$ cat src/rtl/calc_pkg.sv
// Shared types and constants for the 3-bit calculator: entry FSM states,
// operation codes and operand width.
package calc_pkg;

    localparam int W_OPERANDO = 3;

    localparam logic [1:0] OP_SOMA = 2'b00;
    localparam logic [1:0] OP_SUB  = 2'b01;
    localparam logic [1:0] OP_MUL  = 2'b10;
    localparam logic [1:0] OP_DIV  = 2'b11;

    typedef enum logic [1:0] {
        ESPERA_A  = 2'd0,
        ESPERA_B  = 2'd1,
        ESPERA_OP = 2'd2,
        PRONTO    = 2'd3
    } estado_t;

endpackage

$ cat src/rtl/debounce_botao.sv
// Pushbutton conditioning: two-flop synchronizer, counter debouncer and a
// one-cycle pulse on each debounced rising edge.
module debounce_botao #(
    parameter int DEB_CYCLES = 4
) (
    input  logic clk,
    input  logic rst,
    input  logic btn,
    output logic press
);

    localparam int CW = $clog2(DEB_CYCLES);

    logic          s1_q;
    logic          s2_q;
    logic          db_q;
    logic          db_d;
    logic          dbPrev_q;
    logic [CW-1:0] cnt_q;
    logic [CW-1:0] cnt_d;

    // The level only flips after DEB_CYCLES consecutive disagreeing samples;
    // any agreement in between restarts the count.
    always_comb begin
        db_d  = db_q;
        cnt_d = '0;
        if (s2_q != db_q) begin
            if (cnt_q == CW'(DEB_CYCLES - 1)) begin
                db_d  = s2_q;
                cnt_d = '0;
            end else begin
                cnt_d = cnt_q + CW'(1);
            end
        end
    end

    always_ff @(posedge clk) begin
        if (rst) begin
            s1_q     <= 1'b0;
            s2_q     <= 1'b0;
            db_q     <= 1'b0;
            dbPrev_q <= 1'b0;
            cnt_q    <= '0;
        end else begin
            s1_q     <= btn;
            s2_q     <= s1_q;
            db_q     <= db_d;
            dbPrev_q <= db_q;
            cnt_q    <= cnt_d;
        end
    end

    assign press = db_q & ~dbPrev_q;

endmodule

$ cat src/rtl/entrada_calculadora.sv
// Operand-entry stage: walks the user through A, B and the operation with a
// single button and presents registered operands plus valid/div-by-zero flags.
module entrada_calculadora
    import calc_pkg::*;
#(
    parameter int W          = W_OPERANDO,
    parameter int DEB_CYCLES = 4
) (
    input  logic         clk,
    input  logic         rst,
    input  logic         btn,
    input  logic [W-1:0] sw,
    input  logic [1:0]   sw_sel,
    output logic [W-1:0] A,
    output logic [W-1:0] B,
    output logic [1:0]   sel,
    output logic         valid,
    output logic         erro_div0,
    output logic [1:0]   estado
);

    logic         press;
    estado_t      estado_q;
    logic [W-1:0] a_q;
    logic [W-1:0] b_q;
    logic [1:0]   sel_q;
    logic         valid_q;
    logic         erro_q;

    debounce_botao #(
        .DEB_CYCLES(DEB_CYCLES)
    ) u_debounce (
        .clk  (clk),
        .rst  (rst),
        .btn  (btn),
        .press(press)
    );

    // Switches are only looked at in the press cycle; operands persist
    // across the return to ESPERA_A until the next entry overwrites them.
    always_ff @(posedge clk) begin
        if (rst) begin
            estado_q <= ESPERA_A;
            a_q      <= '0;
            b_q      <= '0;
            sel_q    <= OP_SOMA;
            valid_q  <= 1'b0;
            erro_q   <= 1'b0;
        end else if (press) begin
            case (estado_q)
                ESPERA_A: begin
                    a_q      <= sw;
                    estado_q <= ESPERA_B;
                end
                ESPERA_B: begin
                    b_q      <= sw;
                    estado_q <= ESPERA_OP;
                end
                ESPERA_OP: begin
                    sel_q    <= sw_sel;
                    valid_q  <= 1'b1;
                    erro_q   <= (sw_sel == OP_DIV) && (b_q == '0);
                    estado_q <= PRONTO;
                end
                PRONTO: begin
                    valid_q  <= 1'b0;
                    erro_q   <= 1'b0;
                    estado_q <= ESPERA_A;
                end
            endcase
        end
    end

    assign A         = a_q;
    assign B         = b_q;
    assign sel       = sel_q;
    assign valid     = valid_q;
    assign erro_div0 = erro_q;
    assign estado    = estado_q;

endmodule

$ cat config.mk
export PLATFORM = ihp-sg13g2
export DESIGN_NAME = entrada_calculadora
export DESIGN_NICKNAME = d
export VERILOG_FILES = /design/src/rtl/calc_pkg.sv /design/src/rtl/debounce_botao.sv /design/src/rtl/entrada_calculadora.sv
export SDC_FILE = /design/constraint.sdc
export NUM_CORES = 1
export LEC_CHECK = 0
export BUFFER_PORTS_ARGS = -buffer_cell sg13g2_buf_2
export CORE_AREA = 35 35 98 101
export DETAILED_ROUTE_END_ITERATION = 8
export DIE_AREA = 0 0 133 136
export PLACE_DENSITY_LB_ADDON = 0.15
export SLEW_MARGIN = 20
export SYNTH_ARGS = -nofsm -noshare
export SYNTH_HDL_FRONTEND = slang
export SYNTH_HIERARCHICAL = 1
export SYNTH_SLANG_ARGS = --single-unit
$ cat constraint.sdc
create_clock -name clk -period 1.2 [get_ports clk]
set_clock_uncertainty 0.05 [all_clocks]
set_input_delay 0.36 -clock clk [delete_from_list [all_inputs] [get_ports clk]]
set_output_delay 0.36 -clock clk [all_outputs]
set_load 0.02 [all_outputs]
==> results of run 1 <==
[where the power goes]
group          switching [uW]  internal, uW  total, uW
clock                     133          87.9        221
sequential               1.43           810        811
combinational            15.8          9.48       25.3
total                     151           907       1060
[registers in the layout, summed over array words and instances (netlist names)]
register and count:
u_debounce/cnt_q 2, u_debounce/s2_q 1, u_debounce/db_q 1, B 3
u_debounce/dbPrev_q 1, estado 2, valid 1, erro_div0 1
sel 2, u_debounce/s1_q 1, A 3
[metal layers]
layer	up-vias	global-route usage
Metal5	-	0
Metal4	0	0
Metal3	2	0.03361
Metal2	241	0.05477
Metal1	335	-
[cell type report]
| type | count | area (sq um) | share of cell area |
|---|---|---|---|
| Clock inverter | 2 | 10.89 | 0.006104 |
| Tie cell | 18 | 130.6 | 0.07324 |
| Multi-Input combinational cell | 52 | 513.5 | 0.2879 |
| Clock buffer | 5 | 45.36 | 0.02543 |
| Sequential cell | 18 | 881.8 | 0.4944 |
| Timing Repair Buffer | 23 | 201.4 | 0.1129 |
[path summary, 6_finish.rpt]
| kind | start | endpoint | slack (ps) | cells after the start |
|---|---|---|---|---|
| max | u_debounce/db_q | A[1] | 140 | 5 |
| min | u_debounce/s1_q | u_debounce/s2_q | 220 | 1 |
| max reg2reg | u_debounce/db_q | A[1] | 140 | 5 |
| min reg2reg | u_debounce/s1_q | u_debounce/s2_q | 220 | 1 |
[through the flow]
step | std cells | util | hold slack, ps | setup slack [ps] | area, sq um
detailed placement | 111 | 0.4542 | 210.6 | 146.8 | 1727
global placement | 111 | 0.4542 | 197.9 | 170.6 | 1727
finish | 118 | 0.4690 | 224.4 | 142.2 | 1784
floorplan | 90 | - | 193.2 | 177.7 | 1540
CTS | 118 | 0.4690 | 228.6 | 131.7 | 1784
global route | 118 | 0.4690 | 235.0 | 56.29 | 1784
[cells by family after synthesis]
kind of cell,Yosys count
AOI/OAI and AO/OA,13
buffers and inverters,2
and+or+nand+nor,34
DFF,18
other,2
muxes,2
xor gates and xnor gates,3
[cell usage in the layout (no fill, tap or decap)]
cell type / count
buf_2: 24
dfrbpq_1: 18
tiehi: 18
nand2_1: 10
a21oi_1: 10
nor2b_1: 6
nand3b_1: 5
nand3_1: 4
buf_1: 4
xnor2_1: 3
nand2b_1: 3
o21ai_1: 3
mux2_1: 2
inv_1: 2
nor3_1: 2
nor2b_2: 1
nor2_1: 1
or2_1: 1
or4_1: 1
==> results.yml, run 1 <==
grt:
  grt_pass1_wl_um: 4060
  antenna_found_initial: 0
  overflow: 0
  grt_pass1_vias: 627
  grt_start_max_net_pins: 9
  track_usage: 0.02147
setup_path:
  crit_path_end_kind: "register"
  slowest_stage: "dfrbpq_1"
  crit_required_ps: 1220
  crit_type: "register to register"
  cpLargestDelayFamily: "simple AND/OR/NAND/NOR gates"
  critPathMaxStageDelay_ps: 220
  critPathMaxFanout: 6
  startpoint_type: "register"
  critPathBufInv: 1
  path_cells: "nor2b_1 -> buf_1 -> nor2b_2 -> nand3b_1 -> a21oi_1"
  crit_arrival_ps: 1080
clock_network:
  numClockSinks: 18
  cts-root-buf: "buf_2"
  cts_tree: "built"
  worstSkewPairLatency_ps: 190
  postCtsSetupBuffers: 0
  cts_buffer_depth: 2
  postCtsHoldBufs: 0
  clk_pin_slew_worst_paths_ps: 60
  post_cts_resize_count: 0
  htree_levels: 2
  numCtsBuffers: 5
yosys:
  synthTopCellsByArea: "dfrbpq_1 (62%), a21oi_1 (6.4%), nand2_1 (5.1%)"
  synth_seq_cells: 18
  yosysUniqueCellTypes: 17
  synth_area_sq_um: 1424
  yosysMostFrequentCell: "dfrbpq_1"
  yosys_warnings: 4
  synth-compound-area-share: 0.08280
  synth_top_area_cell: "dfrbpq_1"
  synth_commonest_cells: "dfrbpq_1 (18), a21oi_1 (10), nand2_1 (10)"
  synth_area_per_cell_sq_um: 19.25
  synth_xor_area_frac: 0.03057
  synth_comb_area_leader: "simple AND/OR/NAND/NOR gates"
  yosys.area_share.simple: 0.2217
  ys.flop_type: "dfrbpq_1"
  postSynthCellCount: 74
  synth_top_cell_area_share: 0.6191
  synth-seq-area-share: 0.6191
  synth_mux_area_frac: 0.02548
finish:
  nNetsFinal: 126
  drive_above_1_share: 0.2119
  n_antenna_cell: 0
  syn_to_final_growth_pct: 25.22
  final.fill_count: 245
route:
  vias_per_cell: 4.898
  drtPass1Iterations: 4
  wl_metal2_um: 1498
  drcViolationCount: 0
  totalWireLength_um: 2681
  ant_nets: 0
  highest_layer: "Metal4"
  drtIter0Drc: 40
  dr_wl_metal4_um: 19
  wl_per_cell_um: 22.72
  wl_metal3_um: 1163
  vias: 578
floorplanning:
  start_util: 0.3745
  nWellTaps: 0
  io-pin-count: 20
  dieHeight_um: 136
  rows: 16
  coreArea_sq_um: 3803
  die_area_sq_um: 18090
  fp.dieW_um: 133
power_and_ir_drop:
  power.density_nw_per_um2: 593.2
  ir_drop_uv: 2940
  p_leak_uw: 0.1292
  total_power_uw: 1058
sta:
  hold_viol: 0
  post-route-period-util: 0.8815
  drv_slew: 0
  max_freq_ghz: 0.9453
  setup_viol: 0
  tns_ps: 0
  min_period_ps: 1058
  rsz0062_at_grt: "no"
  worst_pin_slew_ps: 180.8
  relSlewSlack: 0.9279
  drv_fanout: 0
job:
  maxCapViolations: 0
placement:
  io_buffers: 19
  dpl.hpwl_um: 2188
  place_congestion: 0.4717
outcome:
  status: "finished clean"
min_path:
  holdCritPathClass: "register to register"
No activity file was read; power rests on OpenSTA's default activity.
==> run 2, diff against run 1 <==
--- a/config.mk
+++ b/config.mk
@@ -6,9 +6,10 @@
 export NUM_CORES = 1
 export LEC_CHECK = 0
 export BUFFER_PORTS_ARGS = -buffer_cell sg13g2_buf_2
-export CORE_AREA = 35 35 98 101
+export CORE_AREA = 17 17 80 83
+export CTS_BUF_LIST = sg13g2_buf_2 sg13g2_buf_4 sg13g2_buf_8
 export DETAILED_ROUTE_END_ITERATION = 8
-export DIE_AREA = 0 0 133 136
+export DIE_AREA = 0 0 97 100
 export PLACE_DENSITY_LB_ADDON = 0.15
 export SLEW_MARGIN = 20
 export SYNTH_ARGS = -nofsm -noshare
==> results.yml, run 2 (synthesis results as in run 1) <==
outcome:
  status: "finished clean"
grt:
  antenna_found_initial: 0
  track_usage: 0.03566
  grt_pass1_vias: 602
  grt_pass1_wl_um: 3441
  grt_start_max_net_pins: 9
  overflow: 0
route:
  drcViolationCount: 0
  vias_per_cell: 4.729
  wl_metal3_um: 977
  dr_wl_metal4_um: 23
  ant_nets: 0
  drtIter0Drc: 18
  wl_metal2_um: 1143
  wl_per_cell_um: 18.18
  totalWireLength_um: 2145
  vias: 558
  drtPass1Iterations: 4
floorplanning:
  start_util: 0.3774
  nWellTaps: 0
  fp.dieW_um: 97
  dieHeight_um: 100
  coreArea_sq_um: 3774
  die_area_sq_um: 9700
  io-pin-count: 20
  rows: 16
setup_path:
  reg2reg_depth: 5
  r2r_slack_ps: 140
  crit_type: "register to register"
  endpoint: "B[0]"
  timing.rr.end: "B[0]"
  startpoint_type: "register"
  r2r_start: "u_debounce/db_q"
  slowest_stage: "dfrbpq_1"
  crit_required_ps: 1210
  crit_path_end_kind: "register"
  cp-startpoint: "u_debounce/db_q"
  critPathMaxStageDelay_ps: 220
  path_cells: "nor2b_1 -> buf_1 -> nor2b_2 -> nand3_1 -> a21oi_1"
  crit_arrival_ps: 1080
  critPathMaxFanout: 6
min_path:
  holdCritPathClass: "register to register"
clock_network:
  post_cts_resize_count: 0
  cts-root-buf: "buf_2"
  postCtsHoldBufs: 0
  postCtsSetupBuffers: 0
  numCtsBuffers: 5
  clk_pin_slew_worst_paths_ps: 50
  numClockSinks: 18
  cts_tree: "built"
  htree_levels: 2
  worstSkewPairLatency_ps: 180
  cts_buffer_depth: 2
power_and_ir_drop:
  p_int_uw: 907.9
  comb_power_share: 0.024
  seq_power_share: 0.773
  clkPwrFrac: 0.203
  power.density_nw_per_um2: 588.8
  p_switching_uw: 142.2
  p_leak_uw: 0.1265
  ir_drop_uv: 6634
  sw_frac_of_total: 0.1354
sta:
  hold_viol: 0
  drv_fanout: 0
  post-route-period-util: 0.8844
  tns_ps: 0
  rsz0062_at_grt: "no"
  relSlewSlack: 0.9308
  setup_viol: 0
  drv_slew: 0
  max_freq_ghz: 0.9423
  min_period_ps: 1061
  worst_pin_slew_ps: 173.5
  fin_ws_ps: 138.7
finish:
  final_common_cell: "buf_2"
  n_antenna_cell: 0
  nNetsFinal: 126
  syn_to_final_growth_pct: 25.22
  final_cells: 118
  final_util: 0.4726
  drive_above_1_share: 0.2119
  seq_area_sq_um: 881.8
  final.fill_count: 241
  mostFrequentLayoutCells: "buf_2 (24), dfrbpq_1 (18), tiehi (18), nand2_1 (10), a21oi_1 (10)"
  multi_input_area_sq_um: 513.5
job:
  maxCapViolations: 0
placement:
  dp.cells: 111
  post-place-ws_ps: 143.1
  io_buffers: 19
  place_congestion: 0.4882
  dpl.hpwl_um: 1702
==> run 2: cell counts in the layout (fill, tap and decap cells not counted) <==
Identical to the previous run, type by type.
==> run 2: worst min path at each step <==
stage	startpoint	to	slack, ps	cells past startpoint
CTS	u_debounce/s1_q	u_debounce/s2_q	210	1
floorplan	u_debounce/s1_q	u_debounce/s2_q	190	1
detailed placement	u_debounce/s1_q	u_debounce/s2_q	200	1
global placement	u_debounce/s1_q	u_debounce/s2_q	200	1
global route	rst	u_debounce/s2_q	230	2
finish	u_debounce/s1_q	u_debounce/s2_q	210	1
==> run 2: through the flow <==
stage | total power [uW] | hold slack [ps] | cell area [sq um]
2_1_floorplan | 836.2 | 193.2 | 1540
3_3_place_gp | 849.1 | 197.3 | 1727
3_5_place_dp | 849.2 | 197.3 | 1727
4_1_cts | 1061 | 213.6 | 1784
5_1_grt | 1096 | 227.4 | 1784
6_report | 1050 | 212.2 | 1784
==> run 2: per-layer routing <==
metal   vias up  GRT usage  share of wire
Metal5        -          0              0
Metal1      335          -              -
Metal4        0          0          0.011
Metal3        2    0.05963           0.46
Metal2      221    0.08684           0.53
==> run 2: critical path, delay by kind of cell (launching register included) <==
kind | cells | cell delay (ps)
AOI/OAI and AO/OA | 1 | 70
buffers and inverters | 1 | 150
DFF | 1 | 220
and+or+nand+nor | 3 | 460
==> run 2: power groups by stage <==
stage	clock network [uW]	logic (uW)	registers, uW
final	213	24.8	812
after global routing	258	28.7	809
after CTS	226	24.4	811
after detailed placement	0	24.3	825
after global placement	0	24.2	825
after floorplan	0	11.5	825
==> run 2: final cells by class <==
type	instances	area share
Clock inverter	2	0.006104
Tie cell	18	0.07324
Timing Repair Buffer	23	0.1129
Sequential cell	18	0.4944
Clock buffer	5	0.02543
Multi-Input combinational cell	52	0.2879
==> run 3, diff against run 2 <==
--- a/config.mk
+++ b/config.mk
@@ -6,10 +6,12 @@
 export NUM_CORES = 1
 export LEC_CHECK = 0
 export BUFFER_PORTS_ARGS = -buffer_cell sg13g2_buf_2
-export CORE_AREA = 17 17 80 83
+export CELL_PAD_IN_SITES_DETAIL_PLACEMENT = 0
+export CELL_PAD_IN_SITES_GLOBAL_PLACEMENT = 1
+export CORE_MARGIN = 17
+export CORE_UTILIZATION = 35
 export CTS_BUF_LIST = sg13g2_buf_2 sg13g2_buf_4 sg13g2_buf_8
 export DETAILED_ROUTE_END_ITERATION = 8
-export DIE_AREA = 0 0 97 100
 export PLACE_DENSITY_LB_ADDON = 0.15
 export SLEW_MARGIN = 20
 export SYNTH_ARGS = -nofsm -noshare
==> results.yml, run 3 (synthesis results as in run 1) <==
route:
  vias_per_cell: 5.025
  drtIter0Drc: 25
  ant_nets: 0
  vias: 593
  wl_per_cell_um: 19.03
  drcViolationCount: 0
  totalWireLength_um: 2245
  drtPass1Iterations: 4
sta:
  rsz0062_at_grt: "no"
  tns_ps: 0
  drv_slew: 0
  max_freq_ghz: 0.9577
  relSlewSlack: 0.9200
  post-route-period-util: 0.8701
  setup_viol: 0
  hold_viol: 0
  hold_slack_ps: 214.2
  worst_pin_slew_ps: 200.6
  drv_fanout: 0
  min_period_ps: 1044
floorplanning:
  nWellTaps: 0
  io-pin-count: 20
  die_area_sq_um: 9563
  fp.dieW_um: 97.79
  coreArea_sq_um: 3832
  start_util: 0.3717
  dieHeight_um: 97.79
  rows: 16
finish:
  nNetsFinal: 126
  finalInstanceArea_sq_um: 1785
  final_util: 0.4659
  n_antenna_cell: 0
  mostFrequentLayoutCells: "buf_2 (25), dfrbpq_1 (18), tiehi (18), nand2_1 (10), a21oi_1 (10)"
  syn_to_final_growth_pct: 25.35
  drive_above_1_share: 0.2203
  final_common_cell: "buf_2"
placement:
  place_congestion: 0.4735
  post_dp_cell_area_sq_um: 1727
  dpl.hpwl_um: 1740
  io_buffers: 19
grt:
  grt_start_max_net_pins: 9
  track_usage: 0.03863
  antenna_found_initial: 0
  grt_pass1_wl_um: 3744
  overflow: 0
  grt_pass1_vias: 648
setup_path:
  timing.rr.end: "B[1]"
  cp-startpoint: "u_debounce/db_q"
  r2r_start: "u_debounce/db_q"
  critPathBufInv: 1
  crit_path_end_kind: "register"
  critPathMaxStageDelay_ps: 220
  slowest_stage: "dfrbpq_1"
  endpoint: "B[1]"
  r2r_slack_ps: 160
  cpLargestDelayFamily: "simple AND/OR/NAND/NOR gates"
  startpoint_type: "register"
  crit_required_ps: 1220
  worst-path-stages: 5
  critPathMaxFanout: 6
  crit_type: "register to register"
  reg2reg_depth: 5
  crit_arrival_ps: 1060
  path_cells: "nor2b_1 -> buf_2 -> nor2b_2 -> nand3_1 -> a21oi_1"
power_and_ir_drop:
  power.density_nw_per_um2: 590.5
  p_leak_uw: 0.1305
  ir_drop_uv: 3892
outcome:
  status: "finished clean"
clock_network:
  clk_pin_slew_worst_paths_ps: 50
  worstSkewPairLatency_ps: 190
  numClockSinks: 18
  postCtsHoldBufs: 0
  cts_tree: "built"
  cts-root-buf: "buf_2"
  numCtsBuffers: 5
  postCtsSetupBuffers: 0
  cts_buffer_depth: 2
  post_cts_resize_count: 0
  htree_levels: 2
min_path:
  holdCritPathClass: "register to register"
job:
  maxCapViolations: 0
==> run 3: per-stage QoR <==
step / power [uW] / std cells / worst slack, ps
4_1_cts: 1065 / 118 / 124.1
6_report: 1054 / 118 / 155.9
2_1_floorplan: 836.2 / 90 / 177.7
3_3_place_gp: 849.5 / 111 / 168.1
3_5_place_dp: 849.7 / 111 / 140.9
5_1_grt: 1093 / 118 / 20.32
==> run 3: cell type report <==
type / count / area [sq um]
Tie cell: 18 / 130.6
Clock inverter: 2 / 10.89
Sequential cell: 18 / 881.8
Multi-Input combinational cell: 52 / 513.5
Timing Repair Buffer: 23 / 203.2
Clock buffer: 5 / 45.36
Fill cell: 249 / 2047
==> run 3: power by group <==
group	internal, uW	switching, uW	total, uW
sequential	811	1.21	812
combinational	9.49	15.9	25.4
clock	87.6	129	217
total	908	146	1050
==> run 3: worst min path at each step <==
stage | cells after the start | start | slack [ps] | to
6_report | 1 | u_debounce/s1_q | 210 | u_debounce/s2_q
5_1_grt | 1 | u_debounce/s1_q | 220 | u_debounce/s2_q
4_1_cts | 1 | u_debounce/s1_q | 220 | u_debounce/s2_q
3_5_place_dp | 1 | u_debounce/s1_q | 200 | u_debounce/s2_q
3_3_place_gp | 1 | u_debounce/s1_q | 200 | u_debounce/s2_q
2_1_floorplan | 1 | u_debounce/s1_q | 190 | u_debounce/s2_q
==> run 3: routing by layer <==
metal,vias up,track usage,routed length [um]
Metal5,-,0,0
Metal4,0,0,26
Metal3,6,0.06257,1058
Metal2,255,0.09603,1160
Metal1,332,-,-
